[src/rtl/panda_dmem_arbiter.sv]
// Two-port data-memory arbiter: core has fixed priority, ext is protected by a
// burst limiter. One outstanding req/gnt/rvalid transaction toward memory.
module panda_dmem_arbiter #(
    parameter int unsigned MaxCoreBurst = 4
) (
    input  logic        clk_i,
    input  logic        rst_ni,

    input  logic        core_req_i,
    input  logic [31:0] core_addr_i,
    input  logic [3:0]  core_we_i,
    input  logic [31:0] core_wdata_i,
    output logic        core_gnt_o,
    output logic        core_rvalid_o,
    output logic [31:0] core_rdata_o,

    input  logic        ext_req_i,
    input  logic [31:0] ext_addr_i,
    input  logic [3:0]  ext_we_i,
    input  logic [31:0] ext_wdata_i,
    output logic        ext_gnt_o,
    output logic        ext_rvalid_o,
    output logic [31:0] ext_rdata_o,

    output logic        mem_req_o,
    output logic [31:0] mem_addr_o,
    output logic [3:0]  mem_we_o,
    output logic [31:0] mem_wdata_o,
    input  logic        mem_gnt_i,
    input  logic        mem_rvalid_i,
    input  logic [31:0] mem_rdata_i
);

    localparam int unsigned CntW = 4;
    localparam logic [CntW-1:0] BurstMax = CntW'(MaxCoreBurst);

    typedef enum logic {
        IDLE,
        WAIT_RESP
    } state_e;

    state_e          r_state;
    logic            r_owner;   // 0 = core, 1 = ext
    logic [CntW-1:0] r_cnt;

    logic w_idle;
    logic w_burst_full;
    logic w_ext_sel;
    logic w_core_sel;
    logic w_grant;
    logic w_resp;

    assign w_idle       = (r_state == IDLE);
    assign w_burst_full = (r_cnt == BurstMax);
    // Ext only preempts the core once the core has used up its burst allowance.
    assign w_ext_sel    = ext_req_i & (~core_req_i | w_burst_full);
    assign w_core_sel   = core_req_i & ~w_ext_sel;
    assign w_grant      = w_idle & mem_gnt_i & (w_core_sel | w_ext_sel);
    assign w_resp       = (r_state == WAIT_RESP) & mem_rvalid_i;

    assign mem_req_o  = w_idle & (core_req_i | ext_req_i);
    assign core_gnt_o = w_idle & mem_gnt_i & w_core_sel;
    assign ext_gnt_o  = w_idle & mem_gnt_i & w_ext_sel;

    // Request payload mux toward memory; zero whenever nothing is requested.
    always_comb begin
        mem_addr_o  = 32'h0;
        mem_we_o    = 4'h0;
        mem_wdata_o = 32'h0;
        if (w_idle && w_ext_sel) begin
            mem_addr_o  = ext_addr_i;
            mem_we_o    = ext_we_i;
            mem_wdata_o = ext_wdata_i;
        end else if (w_idle && w_core_sel) begin
            mem_addr_o  = core_addr_i;
            mem_we_o    = core_we_i;
            mem_wdata_o = core_wdata_i;
        end
    end

    // Zero-latency response steering to the transaction owner.
    always_comb begin
        core_rvalid_o = 1'b0;
        core_rdata_o  = 32'h0;
        ext_rvalid_o  = 1'b0;
        ext_rdata_o   = 32'h0;
        if (w_resp) begin
            if (r_owner) begin
                ext_rvalid_o = 1'b1;
                ext_rdata_o  = mem_rdata_i;
            end else begin
                core_rvalid_o = 1'b1;
                core_rdata_o  = mem_rdata_i;
            end
        end
    end

    always_ff @(posedge clk_i or negedge rst_ni) begin
        if (!rst_ni) begin
            r_state <= IDLE;
            r_owner <= 1'b0;
            r_cnt   <= '0;
        end else begin
            case (r_state)
                IDLE: begin
                    if (w_grant) begin
                        r_state <= WAIT_RESP;
                        r_owner <= w_ext_sel;
                        if (w_ext_sel || !ext_req_i) begin
                            r_cnt <= '0;
                        end else if (!w_burst_full) begin
                            r_cnt <= r_cnt + CntW'(1);
                        end
                    end
                end
                WAIT_RESP: begin
                    if (mem_rvalid_i) begin
                        r_state <= IDLE;
                    end
                end
                default: r_state <= IDLE;
            endcase
        end
    end

endmodule

[config.mk]
export PLATFORM = asap7
export DESIGN_NAME = panda_dmem_arbiter
export DESIGN_NICKNAME = d
export VERILOG_FILES = /design/src/rtl/panda_dmem_arbiter.sv
export SDC_FILE = /design/constraint.sdc
export NUM_CORES = 1
export LEC_CHECK = 0
export ABC_CLOCK_PERIOD_IN_PS = 830
export BUFFER_PORTS_ARGS = -buffer_cell BUFx3_ASAP7_75t_R
export CORE_MARGIN = 1.5
export CORE_UTILIZATION = 40
export CORNER = WC
export CTS_BUF_LIST = BUFx8_ASAP7_75t_R
export DETAILED_ROUTE_END_ITERATION = 8
export PLACE_DENSITY = 0.9
export SKIP_LAST_GASP = 1
export SYNTH_ARGS = -nofsm -noshare
export SYNTH_HDL_FRONTEND = slang
export SYNTH_SLANG_ARGS = --single-unit
export TNS_END_PERCENT = 30
[constraint.sdc]
# times in ps, capacitances in fF
create_clock -name clk_i -period 830 [get_ports clk_i]
set_clock_uncertainty 15 [all_clocks]
set_input_delay 0 -clock clk_i [delete_from_list [all_inputs] [get_ports clk_i]]
set_output_delay 0 -clock clk_i [all_outputs]
set_load 3 [all_outputs]
# == After elaboration in Yosys (flattened, before gate mapping) ==
# Cells that the tools add are included.
# word_totals
regBits,6
latch_bits,0
mem_bits_rw,0
romBits,0
input_bits,174
output_inout_bits,137
word_cells,45
mem_count,0
# op_classes
n_addsub,1
mul,0
n_div,0
n_lt_le_gt_ge,0
n_eq_ne,2
shifts,0
mux,19
n_bitwise,14
n_reduce_logical,6
# op_table
cell,n
two-way mux 32 bit,8
two-way mux 4 bit,4
AND 1 bit,8
two-way mux 1 bit,6
"adder 4 x 1 -> 4 bit, second input constant",1
"== test 4 x 3 -> 1 bit, second input constant",1
NOT 1 bit,3
bitwise OR 1 bit,3
AND reduction 3 bit,1
logical AND 1 bit,2
"inequality test 2 x 1 -> 1 bit, second input constant",1
one-hot mux 1 bit (2 select lines),1
AND reduction 2 bit,1
logical NOT 1 bit,1
logical OR 1 bit,1

# == Longest topological paths before layout ==
# Gate-level depths: netlist (run 1).
# depth
ltp_word,9
depth_mapped,7
depth_no_buf,4

# == Worst setup path after synthesis (run 1) ==
# No wires, ideal clock.
# synth_path
path_kind,reg-to-reg
from,register r_cnt[0]
to,register r_cnt[0]
setup_ps,40.0
arrival_time_ps,329.7
required_time_ps,775.0
path_slack_ps,445.3
path_stages_with_launch,6
n_path_buf,1
period_less_slack_ps,384.7
path_cell_list,DFFASRHQNx1 AND2x2 AO31x2 BUFx3 OR4x1 OAI21x1
# synth_between
elab_chain_len,8
elab_cells_between_ends,13
classes_between,add/sub (1); eq/ne (2); mux (2); bitwise (6); reduce/logical (2)
# synth_lines
element,line,rtl
start: declaration,44,logic [CntW-1:0] r_cnt;
start signal: assignment,112,r_cnt <= r_cnt + CntW'(1);
== test 4 x 3 -> 1 bit,54,assign w_burst_full = (r_cnt == BurstMax);
bitwise OR 1 bit,56,assign w_ext_sel = ext_req_i & (~core_req_i | w_burst_full);
AND 1 bit,56,
NOT 1 bit,57,assign w_core_sel = core_req_i & ~w_ext_sel;
AND 1 bit,57,
bitwise OR 1 bit,58,assign w_grant = w_idle & mem_gnt_i & (w_core_sel | w_ext_sel);
AND 1 bit,58,
AND reduction 3 bit (no source line),n/a,
# Parallel ways exist; a longest one is shown, timed or not. The select of a mux whose other input is x is not followed.
# A chain may end at the register's enable or synchronous reset.

# == Worst setup path in the final report (run 1) ==
# layout_path
from,register r_cnt[0]
to,output port mem_addr_o[16]
# layout_between
elab_chain_len,8
elab_cells_between_ends,9
classes_between,eq/ne (1); mux (2); bitwise (4); reduce/logical (2)
# layout_lines
element,line,rtl
== test 4 x 3 -> 1 bit *,54,
bitwise OR 1 bit *,56,
AND 1 bit *,56,
NOT 1 bit,57,
AND 1 bit,57,
logical AND 1 bit,74,end else if (w_idle && w_core_sel) begin
two-way mux 32 bit,74,
two-way mux 32 bit *,70,if (w_idle && w_ext_sel) begin
end: declaration,26,"output logic [31:0] mem_addr_o,"
# Mark *: on every way between the ends. The rest lies on a longest branch, timed or not.

==> parameters.txt, run 1 <==
Parameter                              Value

Route
  Length of routed wiring on M2 ... 539 µm
  M3 WL post-DR ... around 750 µm
  Starting DRT DRC Count ... 223
  Total number of vias ... 4984
  Routed wirelength normalized by instance count ... ~2.5 µm
  Drt via density ... 7.000
  Wire length on M4 ... 355 µm
  Remaining antenna violation count after routing ... 0
  Sum of routed wire length over all layers ... 1.804 mm
  Detailed-route DRC error count ... 0
  Number of detailed-route iterations in the first pass ... 4

Synthesis
  Fraction of the mapped netlist area in adder cells ... 0%
  Post-Syn Area per Cell ... 0.09389 µm²
  Summed instance area of the synthesized netlist ... 34.18 µm²
  Sequential share of the synthesized area ... 6.655%
  Fraction of the mapped netlist area in compound gates ... 21.37%
  Cell count after synthesis ... 364
  Synth Warn # ... 1
  Yosys cell types ... 22
  Xor and xnor fraction of the mapped netlist area ... 0%
  Number of register bits inferred by synthesis ... 6
  Main combinational cell family by area after synthesis ... simple AND/OR/NAND/NOR gates
  Post-synthesis share of cell area spent on and, or, nand and nor gates ... 58.92%

Clock tree
  Post-CTS resize count ... 0
  Level count of the clock H-tree ... 1
  Worst skew pair latency ... approximately 58 ps
  Total of hold buffers inserted after clock tree synthesis ... 8
  Total CTS buffers ... 3
  Clock tree root buffer cell ... BUFx8_ASAP7_75t_R
  TritonCTS clock tree ... done
  Buffers from clock root to sink, at most ... 2
  CTS clk-pin slew, worst paths ... roughly 14 ps
  Setup repair bufs after CTS ... 0
  Count of clock tree sinks ... 6

Floorplanning
  Cell row count ... 33
  Starting utilization of the core area ... roughly two fifths
  Total Die Area ... 149.9 µm²
  I/O pins ... 311
  Die extent in x ... 12.24 µm
  Die extent in y ... 12.24 µm
  Area of the core ... 81.79 µm²

Worst setup path
  Flop-to-flop setup slack ... roughly 420 ps
  Cells along the critical path ... AND2x2 -> AO31x2 -> NAND2x2 -> BUFx2 -> AO21x1 -> BUFx3
  Worst setup path category ... register to primary output
  Slowest library cell on the worst path ... NAND2x2_ASAP7_75t_R
  Worst-path maximum fanout ... 50
  Largest stage delay on the critical path ... 142 ps
  Crit-path leading delay family ... simple AND/OR/NAND/NOR gates
  Kind of end point of the critical path ... primary output
  Required time at the endpoint of the critical path ... ~820 ps
  Crit path DAT ... 651 ps
  Count of buffering cells on the critical path with inverters included ... 2
  Crit path launch type ... register

Global route
  Global-route wire length before repair ... 2.595 mm
  Via count of the first global-routing pass ... 4528
  Global router's overall resource usage ... 13.52%
  Largest net degree at the start of global routing ... 94
  Overflow left after global routing ... 0

Timing
  Time the worst path needs with I/O delays and setup ... 665.9 ps
  Number of failing hold endpoints at the final stage ... 0
  RSZ-0062 raised after global routing ... no
  Fmax ... ~1500 MHz
  Final setup violation count ... 0
  Final worst path period share ... 80.23%
  Final setup TNS ... 0 ps
  Max-slew headroom ... 13.80%
  Least setup slack across all paths after layout ... 164.1 ps
  Number of pins exceeding their max-slew limit in the final report ... 0
  Transition time at the pin with the least slew margin ... about 280 ps

Cells and area
  Number of nets in the finished design ... approximately 800
  Layout-stage area growth over the synthesis result ... 78.84%
  FILL cells ... 508
  Final antenna diode count ... 0
  Commonest non-fill, non-tap cells in the layout ... 310 x BUFx3_ASAP7_75t_R, 74 x AO21x1_ASAP7_75t_R, 72 x AND4x1_ASAP7_75t_R
  Proportion of layout cells with a drive suffix above 1 ... 61.92%
  Leading cell type in the layout, fill and taps excluded ... BUFx3_ASAP7_75t_R

Outcome
  Outcome ... finished clean

Pwr
  Static leakage power ... 1043 nW
  Maximum ir drop on the vdd rail ... 0.0009584 V
  Power density of the placed cells ... 1804 mW/mm²

Placed design
  Final Wtd Congestion ... 0.5696
  Half-perimeter wire length after detailed placement ... 1.507 mm
  Worst slack after detailed placement ... 241.1 ps
  Number of input and output port buffers inserted ... 310

Flow run
  Max capacitance violation total ... 0

Min path
  Class of the worst hold path ... input pin to register
synth_stat cells:
| cell | n | area share (%) |
|---|---|---|
| AND3x1_ASAP7_75t_R | 71 | 18 |
| NOR2x1_ASAP7_75t_R | 3 | 0.77 |
| OA21x2_ASAP7_75t_R | 1 | 0.30 |
| TIEHIx1_ASAP7_75t_R | 1 | 0.13 |
| BUFx3_ASAP7_75t_R | 8 | 2.0 |
| AND5x1_ASAP7_75t_R | 1 | 0.34 |
| OAI21x1_ASAP7_75t_R | 2 | 0.68 |
| AO221x1_ASAP7_75t_R | 1 | 0.43 |
| BUFx6f_ASAP7_75t_R | 2 | 0.85 |
| INVx1_ASAP7_75t_R | 7 | 0.90 |
| INVx2_ASAP7_75t_R | 1 | 0.17 |
| NAND2x1_ASAP7_75t_R | 1 | 0.26 |
| AND4x1_ASAP7_75t_R | 72 | 22 |
| OR3x1_ASAP7_75t_R | 1 | 0.26 |
| DFFASRHQNx1_ASAP7_75t_R | 6 | 6.7 |
| AO21x1_ASAP7_75t_R | 74 | 19 |
| BUFx2_ASAP7_75t_R | 42 | 9.0 |
| OA211x2_ASAP7_75t_R | 1 | 0.34 |
| AO31x2_ASAP7_75t_R | 1 | 0.68 |
| NAND2x2_ASAP7_75t_R | 1 | 0.43 |
| OR4x1_ASAP7_75t_R | 1 | 0.30 |
| AND2x2_ASAP7_75t_R | 66 | 17 |
metal layers:
metal | vias to the layer above | part of all wire [%] | track usage [%]
M6 | 0 | 0 | 0
M5 | 0 | 8.8 | 6.407
M7 | - | 0 | 0
M1 | 1894 | - | -
M3 | 530 | 42 | 24.90
M2 | 2422 | 30 | 24.18
M4 | 138 | 20 | 11.36
layout make-up:
cell class	count	area, µm²	area share, %
Clock buffer	3	0.5249	0.8588
Inverter	8	0.3645	0.5964
Multi-Input combinational cell	297	27.44	44.90
Sequential cell	6	2.274	3.721
Tap cell	66	1.925	3.149
Tie cell	6	0.2624	0.4294
Timing Repair Buffer	326	28.33	46.35
path summary, 6_finish.rpt:
kind / from / to / cells after the start
worst max-delay path: r_cnt[0]$_DFFE_PN0P_ / mem_addr_o[16] / 6
worst min-delay path: mem_gnt_i / r_cnt[0]$_DFFE_PN0P_ / 4
worst max register to register: r_state$_DFF_PN0_ / r_owner$_DFFE_PN0P_ / 3
worst min register to register: r_cnt[0]$_DFFE_PN0P_ / r_cnt[0]$_DFFE_PN0P_ / 1
max in group asynchronous: rst_ni / r_cnt[2]$_DFFE_PN0P_ / 5
min in group asynchronous: rst_ni / r_owner$_DFFE_PN0P_ / 5
stage by stage:
step                utilization [%]  instance area, µm²  hold WS [ps]  total power [mW]  cells
finish                        74.72               61.12         10.20            0.1102    712
global route                  74.72               61.12         10.83            0.1139    712
CTS                           74.72               61.12         8.737            0.1101    712
detailed placement            73.37               60.01        -18.78           0.09702    701
global placement              73.37               60.01        -18.92           0.09594    701
floorplan                         -               34.39        -43.25           0.06535    369
where the power goes:
group	leakage (nW)	internal, mW	switching, mW
sequential	12.1	0.00645	0.00152
combinational	1020	0.0446	0.0444
clock	9.90	0.00954	0.00274
total	1040	0.0606	0.0486
state kept, by name (all words and copies together), names as in the netlist:
register,flops
r_state,1
r_cnt,4
r_owner,1
cells by family after synthesis:
logic type / after synthesis
flops: 6
compound gates: 80
other cells: 1
buf+inv: 60
simple gates: 217
tightest hold or removal path, stage by stage:
cell                 delay [ps]
BUFx2_ASAP7_75t_R            20
BUFx3_ASAP7_75t_R            25
OA211x2_ASAP7_75t_R          42
OAI21x1_ASAP7_75t_R          16
Power figures use the tool's default switching activity.
==> inputs of run 2 (changes only) <==
Settings changed: ABC_AREA set to 1, ABC_CLOCK_PERIOD_IN_PS 830 to 610, CORE_UTILIZATION 40 to 35, PLACE_DENSITY 0.9 to 0.8.
Clock period 830 ps to 610 ps, I/O delays scaled along.
==> run 2 against run 1 <==
Compared with the run above: final cell count rose by 2.5%; register-to-register slack got worse by 200 ps; sequential power rose by 61%; setup slack got worse by 74 ps; critical path type unchanged; largest cell class is now multi-input gates; largest power group unchanged; highest routed layer unchanged.
==> parameters.txt, run 2 <==
Parameter                              Value

Outcome
  Outcome ... finished clean

Worst setup path
  Slowest library cell on the worst path ... DFFASRHQNx1_ASAP7_75t_R
  Crit path launch type ... register
  Crit path DAT ... between 500 and 600 ps
  Kind of end point of the critical path ... primary output
  Worst-path maximum fanout ... 52
  Cells along the critical path ... INVx1 -> NOR2x1 -> NAND2x1 -> AOI21x1 -> BUFx5 -> NAND3x1 -> NAND2x1 -> BUFx3
  Required time at the endpoint of the critical path ... 595 ps
  Largest stage delay on the critical path ... roughly 110 ps
  Count of buffering cells on the critical path with inverters included ... 3
  Most frequent cell on the critical path ... NAND2x1_ASAP7_75t_R
  Crit-path leading delay family ... buffers and inverters
  Worst setup path category ... register to primary output

Min path
  Class of the worst hold path ... input pin to register

Synthesis
  Post-Syn Area per Cell ... 0.1100 µm²
  Fraction of the mapped netlist area in adder cells ... 0%
  Number of register bits inferred by synthesis ... 6
  Sequential share of the synthesized area ... 5.977%
  Main combinational cell family by area after synthesis ... simple AND/OR/NAND/NOR gates
  Cell count after synthesis ... 346
  Summed instance area of the synthesized netlist ... 38.05 µm²
  Async set-reset flop share out of synthesis ... between 90% and 100%
  Synth Warn # ... 1
  Post-synthesis share of cell area spent on and, or, nand and nor gates ... between 80% and 90%
  Yosys cell types ... 19
  Cell taking the most area after synthesis ... NAND2x1_ASAP7_75t_R
  Synth top area share ... between 30 and 40%
  Most frequent cells after synthesis ... 133 x NAND2x1_ASAP7_75t_R, 69 x NAND3x1_ASAP7_75t_R, 67 x AND2x2_ASAP7_75t_R, 16 x BUFx2_ASAP7_75t_R, 10 x NAND2x2_ASAP7_75t_R
  Most frequently used cell type in the post-synthesis netlist ... NAND2x1_ASAP7_75t_R
  Post-synth top flop ... DFFASRHQNx1_ASAP7_75t_R
  Fraction of the mapped netlist area in compound gates ... 3.257%
  Cell types occupying the most area after synthesis ... NAND2x1_ASAP7_75t_R 31%, NAND3x1_ASAP7_75t_R 29%, AND2x2_ASAP7_75t_R 15%
  Xor and xnor fraction of the mapped netlist area ... 0.4215%

Timing
  Final setup violation count ... 0
  Final setup TNS ... 0 ps
  Number of pins exceeding their max-slew limit in the final report ... 0
  Fmax ... 1925 MHz
  Transition time at the pin with the least slew margin ... 269.2 ps
  Final worst path period share ... between 80% and 90%
  RSZ-0062 raised after global routing ... no
  Max-slew headroom ... 15.89%
  Number of failing hold endpoints at the final stage ... 0
  Time the worst path needs with I/O delays and setup ... 519.6 ps

Pwr
  Switching Share ... 47.33%
  Portion of total power attributed to sequential cells ... 8.0%
  Static leakage power ... 1021 nW
  Switching power total ... between 0.07 and 0.08 mW
  Pint ... approximately 0.083 mW
  Share of power burned in combinational logic ... 81.8%
  Clock group share of total power ... 10.2%
  Maximum ir drop on the vdd rail ... 0.001286 V
  Power density of the placed cells ... 2406 mW/mm²

Cells and area
  Flip-flop count of the largest register after layout ... 4
  Number of nets in the finished design ... 830
  Commonest non-fill, non-tap cells in the layout ... 311 x BUFx3_ASAP7_75t_R, 133 x NAND2x1_ASAP7_75t_R, 69 x NAND3x1_ASAP7_75t_R
  Final antenna diode count ... 0
  Largest registers ... r_cnt (4), r_owner (1), r_state (1)
  Leading cell type in the layout, fill and taps excluded ... BUFx3_ASAP7_75t_R
  Final core area utilization ... 62.68%
  Layout-stage area growth over the synthesis result ... 75.21%
  Proportion of layout cells with a drive suffix above 1 ... a little over three fifths
  Largest register by flop count ... r_cnt

Clock tree
  Clock tree root buffer cell ... BUFx8_ASAP7_75t_R
  Total CTS buffers ... 3
  Buffers from clock root to sink, at most ... 2
  TritonCTS clock tree ... done
  Level count of the clock H-tree ... 1
  Post-CTS resize count ... 0
  CTS clk-pin slew, worst paths ... 14 ps
  Worst skew pair latency ... 58 ps
  Count of clock tree sinks ... 6

Floorplanning
  Area of the core ... about 110 µm²
  Die extent in y ... 13.43 µm
  Cell row count ... 38
  Die extent in x ... 13.43 µm
  I/O pins ... 311
  Total Die Area ... between 150 and 200 µm²
  Starting utilization of the core area ... approximately 36%

Route
  Sum of routed wire length over all layers ... 1.537 mm
  Starting DRT DRC Count ... between 60 and 70
  Remaining antenna violation count after routing ... 0
  Number of detailed-route iterations in the first pass ... 3
  Routed wirelength normalized by instance count ... 2.105 µm
  Drt via density ... 5.822
  Detailed-route DRC error count ... 0
  Total number of vias ... 4250

Global route
  Global-route wire length before repair ... 2.264 mm
  Overflow left after global routing ... 0
  Global router's overall resource usage ... 9.738%
  Via count of the first global-routing pass ... between 4000 and 5000
  Largest net degree at the start of global routing ... 53

Placed design
  Final Wtd Congestion ... 0.5734
  Half-perimeter wire length after detailed placement ... ~1.4 mm
  Number of input and output port buffers inserted ... 310

Flow run
  Max capacitance violation total ... 0
[run 2: cell count changes after synthesis, sizes merged, moves of 23 or more]
cell | previous run | this run
AO21 | 74 | 1
AND4 | 72 | 0
NAND2 | 2 | 143
NAND3 | 0 | 69
BUF | 52 | 29
AND3 | 71 | 3
[run 2: stage by stage]
step	cell area (µm²)	worst slack [ps]	hold WS (ps)	instances	power, mW
after floorplan	38.27	246.8	-43.25	351	0.09069
after global placement	65.42	172.7	-19.11	717	0.1423
after detailed placement	65.42	161.7	-19.03	717	0.1439
after CTS	66.67	97.41	7.754	730	0.1621
after global routing	66.67	71.38	10.25	730	0.1672
final	66.67	90.39	8.957	730	0.1604
[run 2: what timing repair did]
item,CTS,global route
setup buffers,0,0
endpoints found under the hold margin,8,0
hold buffers,10,0
[run 2: logic make-up after synthesis]
group	count (synthesis)
buf+inv	37
other cells	1
simple gates	290
xor+xnor	1
flops	6
compound gates	11
[run 2: path summary, 6_finish.rpt]
path	startpoint	to	slack [ps]	cells after the start
worst min-delay path	core_req_i	r_cnt[3]$_DFFE_PN0P_	9	4
min in group asynchronous	rst_ni	r_state$_DFF_PN0_	17	5
worst max register to register	r_state$_DFF_PN0_	r_cnt[1]$_DFFE_PN0P_	222	5
max in group asynchronous	rst_ni	r_cnt[0]$_DFFE_PN0P_	548	5
worst max-delay path	r_cnt[3]$_DFFE_PN0P_	mem_wdata_o[15]	90	8
worst min register to register	r_owner$_DFFE_PN0P_	r_owner$_DFFE_PN0P_	75	1
[run 2: routing by layer]
metal / track usage [%] / vias to the layer above / routed length, µm
M5: 5.011 / 0 / 144
M7: 0 / - / 0
M1: - / 1693 / -
M2: 18.34 / 2035 / 500
M4: 8.282 / 131 / 304
M6: 0 / 0 / 0
M3: 16.83 / 391 / 588
[run 2: layout make-up]
class	count	area [µm²]
fill	597	39.70
multi-input combinational	302	32.44
timing repair buffer	329	28.61
sequential	6	2.274
tap	76	2.216
clock buffer	3	0.5249
inverter	8	0.3499
tie	6	0.2624
[run 2: power by group through the flow]
stage	clock, mW	sequential, mW	combinational, mW
after floorplan	0	0.0123	0.0784
after global placement	0	0.0129	0.129
after detailed placement	0	0.0131	0.131
after CTS	0.0167	0.0129	0.132
after global routing	0.0172	0.0131	0.137
final	0.0164	0.0129	0.131
[run 2: worst min-delay path: stages]
cell	delay (ps)
BUFx3_ASAP7_75t_R	27
OAI21x1_ASAP7_75t_R	18
OA21x2_ASAP7_75t_R	40
AOI21x1_ASAP7_75t_R	15
==> inputs of run 3 (changes only) <==
Settings changed: ABC_AREA 1 to not set, ABC_CLOCK_PERIOD_IN_PS 610 to 650, CORE_UTILIZATION 35 to 40, PLACE_DENSITY 0.8 to 0.9.
Clock period 610 ps to 650 ps, I/O delays scaled along.
==> run 3 against run 2 <==
Compared with the run above: register-to-register slack lost 50 ps; die area shrank 17%; design area shrank 8.4%; non-clock buffer count shrank 4; flip-flop and latch count is the same; global-route usage grew 3.5 points; final cell count shrank 2.6%; count of clock-buffer cells in the layout is the same; clock power shrank 7%; sequential power shrank 20%; critical path type unchanged; critical endpoint is now mem_addr_o[11].
==> parameters.txt, run 3 (synthesis results as in run 1) <==
Parameter                              Value

Outcome
  Outcome ... finished clean

Cells and area
  Final antenna diode count ... 0
  FILL cells ... 512
  Number of nets in the finished design ... between 800 and 900
  Final Instance Area ... 61.10 µm²
  Largest register by flop count ... r_cnt
  Final core area utilization ... 74.71%
  Register Area ... 2.274 µm²
  Area used by multi-input combinational logic ... 27.44 µm²
  Layout-stage area growth over the synthesis result ... 78.79%
  Commonest non-fill, non-tap cells in the layout ... 311 x BUFx3_ASAP7_75t_R, 74 x AO21x1_ASAP7_75t_R, 72 x AND4x1_ASAP7_75t_R
  Largest registers ... r_cnt (4), r_owner (1), r_state (1)
  Leading cell type in the layout, fill and taps excluded ... BUFx3_ASAP7_75t_R
  Flip-flop count of the largest register after layout ... 4
  Proportion of layout cells with a drive suffix above 1 ... 61.86%

Placed design
  Number of input and output port buffers inserted ... just over 300
  Post-place instance area ... roughly 60 µm²
  Final Wtd Congestion ... 0.5835
  Half-perimeter wire length after detailed placement ... 1.452 mm

Clock tree
  Total CTS buffers ... 3
  TritonCTS clock tree ... done
  Level count of the clock H-tree ... 1
  Buffers from clock root to sink, at most ... 2
  Clock tree root buffer cell ... BUFx8_ASAP7_75t_R
  CTS clk-pin slew, worst paths ... approximately 14 ps
  Setup repair bufs after CTS ... 0
  Worst skew pair latency ... 57 ps
  Count of clock tree sinks ... 6

Worst setup path
  Crit path launch type ... register
  Kind of end point of the critical path ... primary output
  Crit path DAT ... 530 ps
  Worst-path maximum fanout ... 71
  Most frequent cell on the critical path ... BUFx3_ASAP7_75t_R
  Cells along the critical path ... AND2x2 -> AO31x2 -> BUFx3 -> AND4x1 -> AO21x1 -> BUFx3
  Count of buffering cells on the critical path with inverters included ... 2
  Slowest library cell on the worst path ... BUFx3_ASAP7_75t_R
  Required time at the endpoint of the critical path ... 635 ps
  Crit-path leading delay family ... buffers and inverters
  Largest stage delay on the critical path ... 124 ps
  Worst setup path category ... register to primary output

Flow run
  Max capacitance violation total ... 0

Timing
  RSZ-0062 raised after global routing ... no
  Fmax ... 1835 MHz
  Final setup TNS ... 0 ps
  Max-slew headroom ... 11.77%
  Time the worst path needs with I/O delays and setup ... 545.0 ps
  Number of pins exceeding their max-slew limit in the final report ... 0
  Final setup violation count ... 0
  Number of failing hold endpoints at the final stage ... 0
  Transition time at the pin with the least slew margin ... about 280 ps
  Final worst path period share ... a little over four fifths

Floorplanning
  Total Die Area ... 149.9 µm²
  Starting utilization of the core area ... 41.78%
  Die extent in y ... 12.24 µm
  Cell row count ... 33
  I/O pins ... 311
  Area of the core ... roughly 82 µm²
  Die extent in x ... 12.24 µm

Global route
  Overflow left after global routing ... 0
  Via count of the first global-routing pass ... 4529
  Global-route wire length before repair ... approximately 2.6 mm
  Largest net degree at the start of global routing ... ~100
  Global router's overall resource usage ... 13.26%
  Layer with the highest usage ... M2
  Grt M4 use ... just over 10%
  M3 Resource Use GR ... 24.47%
  Global Route M2 Usage ... approximately a quarter

Route
  Detailed-route DRC error count ... 0
  Remaining antenna violation count after routing ... 0
  Sum of routed wire length over all layers ... roughly 1.8 mm
  Starting DRT DRC Count ... around 260
  Total number of vias ... 4966
  Number of detailed-route iterations in the first pass ... 4
  Drt via density ... 6.985
  Routed wirelength normalized by instance count ... roughly 2.5 µm

Pwr
  Static leakage power ... 1044 nW
  Final total power ... between 0.1 and 0.15 mW
  Power density of the placed cells ... ~2300 mW/mm²
  Maximum ir drop on the vdd rail ... 0.001086 V

Min path
  Class of the worst hold path ... input pin to register
==> run 3: layout make-up <==
type | count | share of cell area, %
inverters | 8 | 0.5965
clock buffers | 3 | 0.8590
well taps | 66 | 3.150
repair buffers | 325 | 46.34
flip-flops and latches | 6 | 3.722
tie cells | 6 | 0.4295
multi-input cells | 297 | 44.91
==> run 3: report_power, final <==
part	internal [mW]	total [mW]	switching (mW)
clock	0.0122	0.0152	0.00303
combinational	0.0572	0.114	0.0562
sequential	0.00824	0.0103	0.00209
total	0.0776	0.140	0.0613
==> run 3: worst paths after layout <==
kind / start / endpoint / slack (ps) / cells after the start
setup / recovery: r_cnt[0]$_DFFE_PN0P_ / mem_addr_o[11] / 105 / 6
hold / removal: mem_gnt_i / r_cnt[0]$_DFFE_PN0P_ / 12 / 4
setup reg to reg: r_cnt[0]$_DFFE_PN0P_ / r_owner$_DFFE_PN0P_ / 172 / 5
hold reg to reg: r_cnt[0]$_DFFE_PN0P_ / r_cnt[0]$_DFFE_PN0P_ / 95 / 1
max in group asynchronous: rst_ni / r_cnt[2]$_DFFE_PN0P_ / 591 / 5
min in group asynchronous: rst_ni / r_owner$_DFFE_PN0P_ / 13 / 5
==> run 3: worst reg2reg max path, delay by kind of cell (launching register included) <==
family / cells / stage delay (ps)
buffers and inverters: 1 / 124
and+or+nand+nor: 2 / 126
AOI/OAI and AO/OA: 2 / 69
DFF: 1 / 114
==> run 3: metal layers <==
metal / wire length, µm / vias to the layer above / part of all wire (%)
M5: 158 / 0 / 9.0
M7: 0 / - / 0
M6: 0 / 0 / 0
M1: - / 1892 / -
M3: 729 / 510 / 42
M4: 332 / 145 / 19
M2: 534 / 2419 / 30
==> run 3: through the flow <==
| step | worst slack, ps | hold WS [ps] | std cells |
|---|---|---|---|
| after floorplan | 265.3 | -43.25 | 369 |
| after global placement | 183.0 | -19.95 | 700 |
| after detailed placement | 174.2 | -19.98 | 700 |
| after CTS | 119.4 | 9.944 | 711 |
| after global routing | 96.21 | 14.64 | 711 |
| final | 105.0 | 12.49 | 711 |
==> run 3: timing repair <==
action | in CTS | in global routing
resized for setup | 0 | 0
hold buffers | 8 | 0
endpoints found under the hold margin | 9 | 0
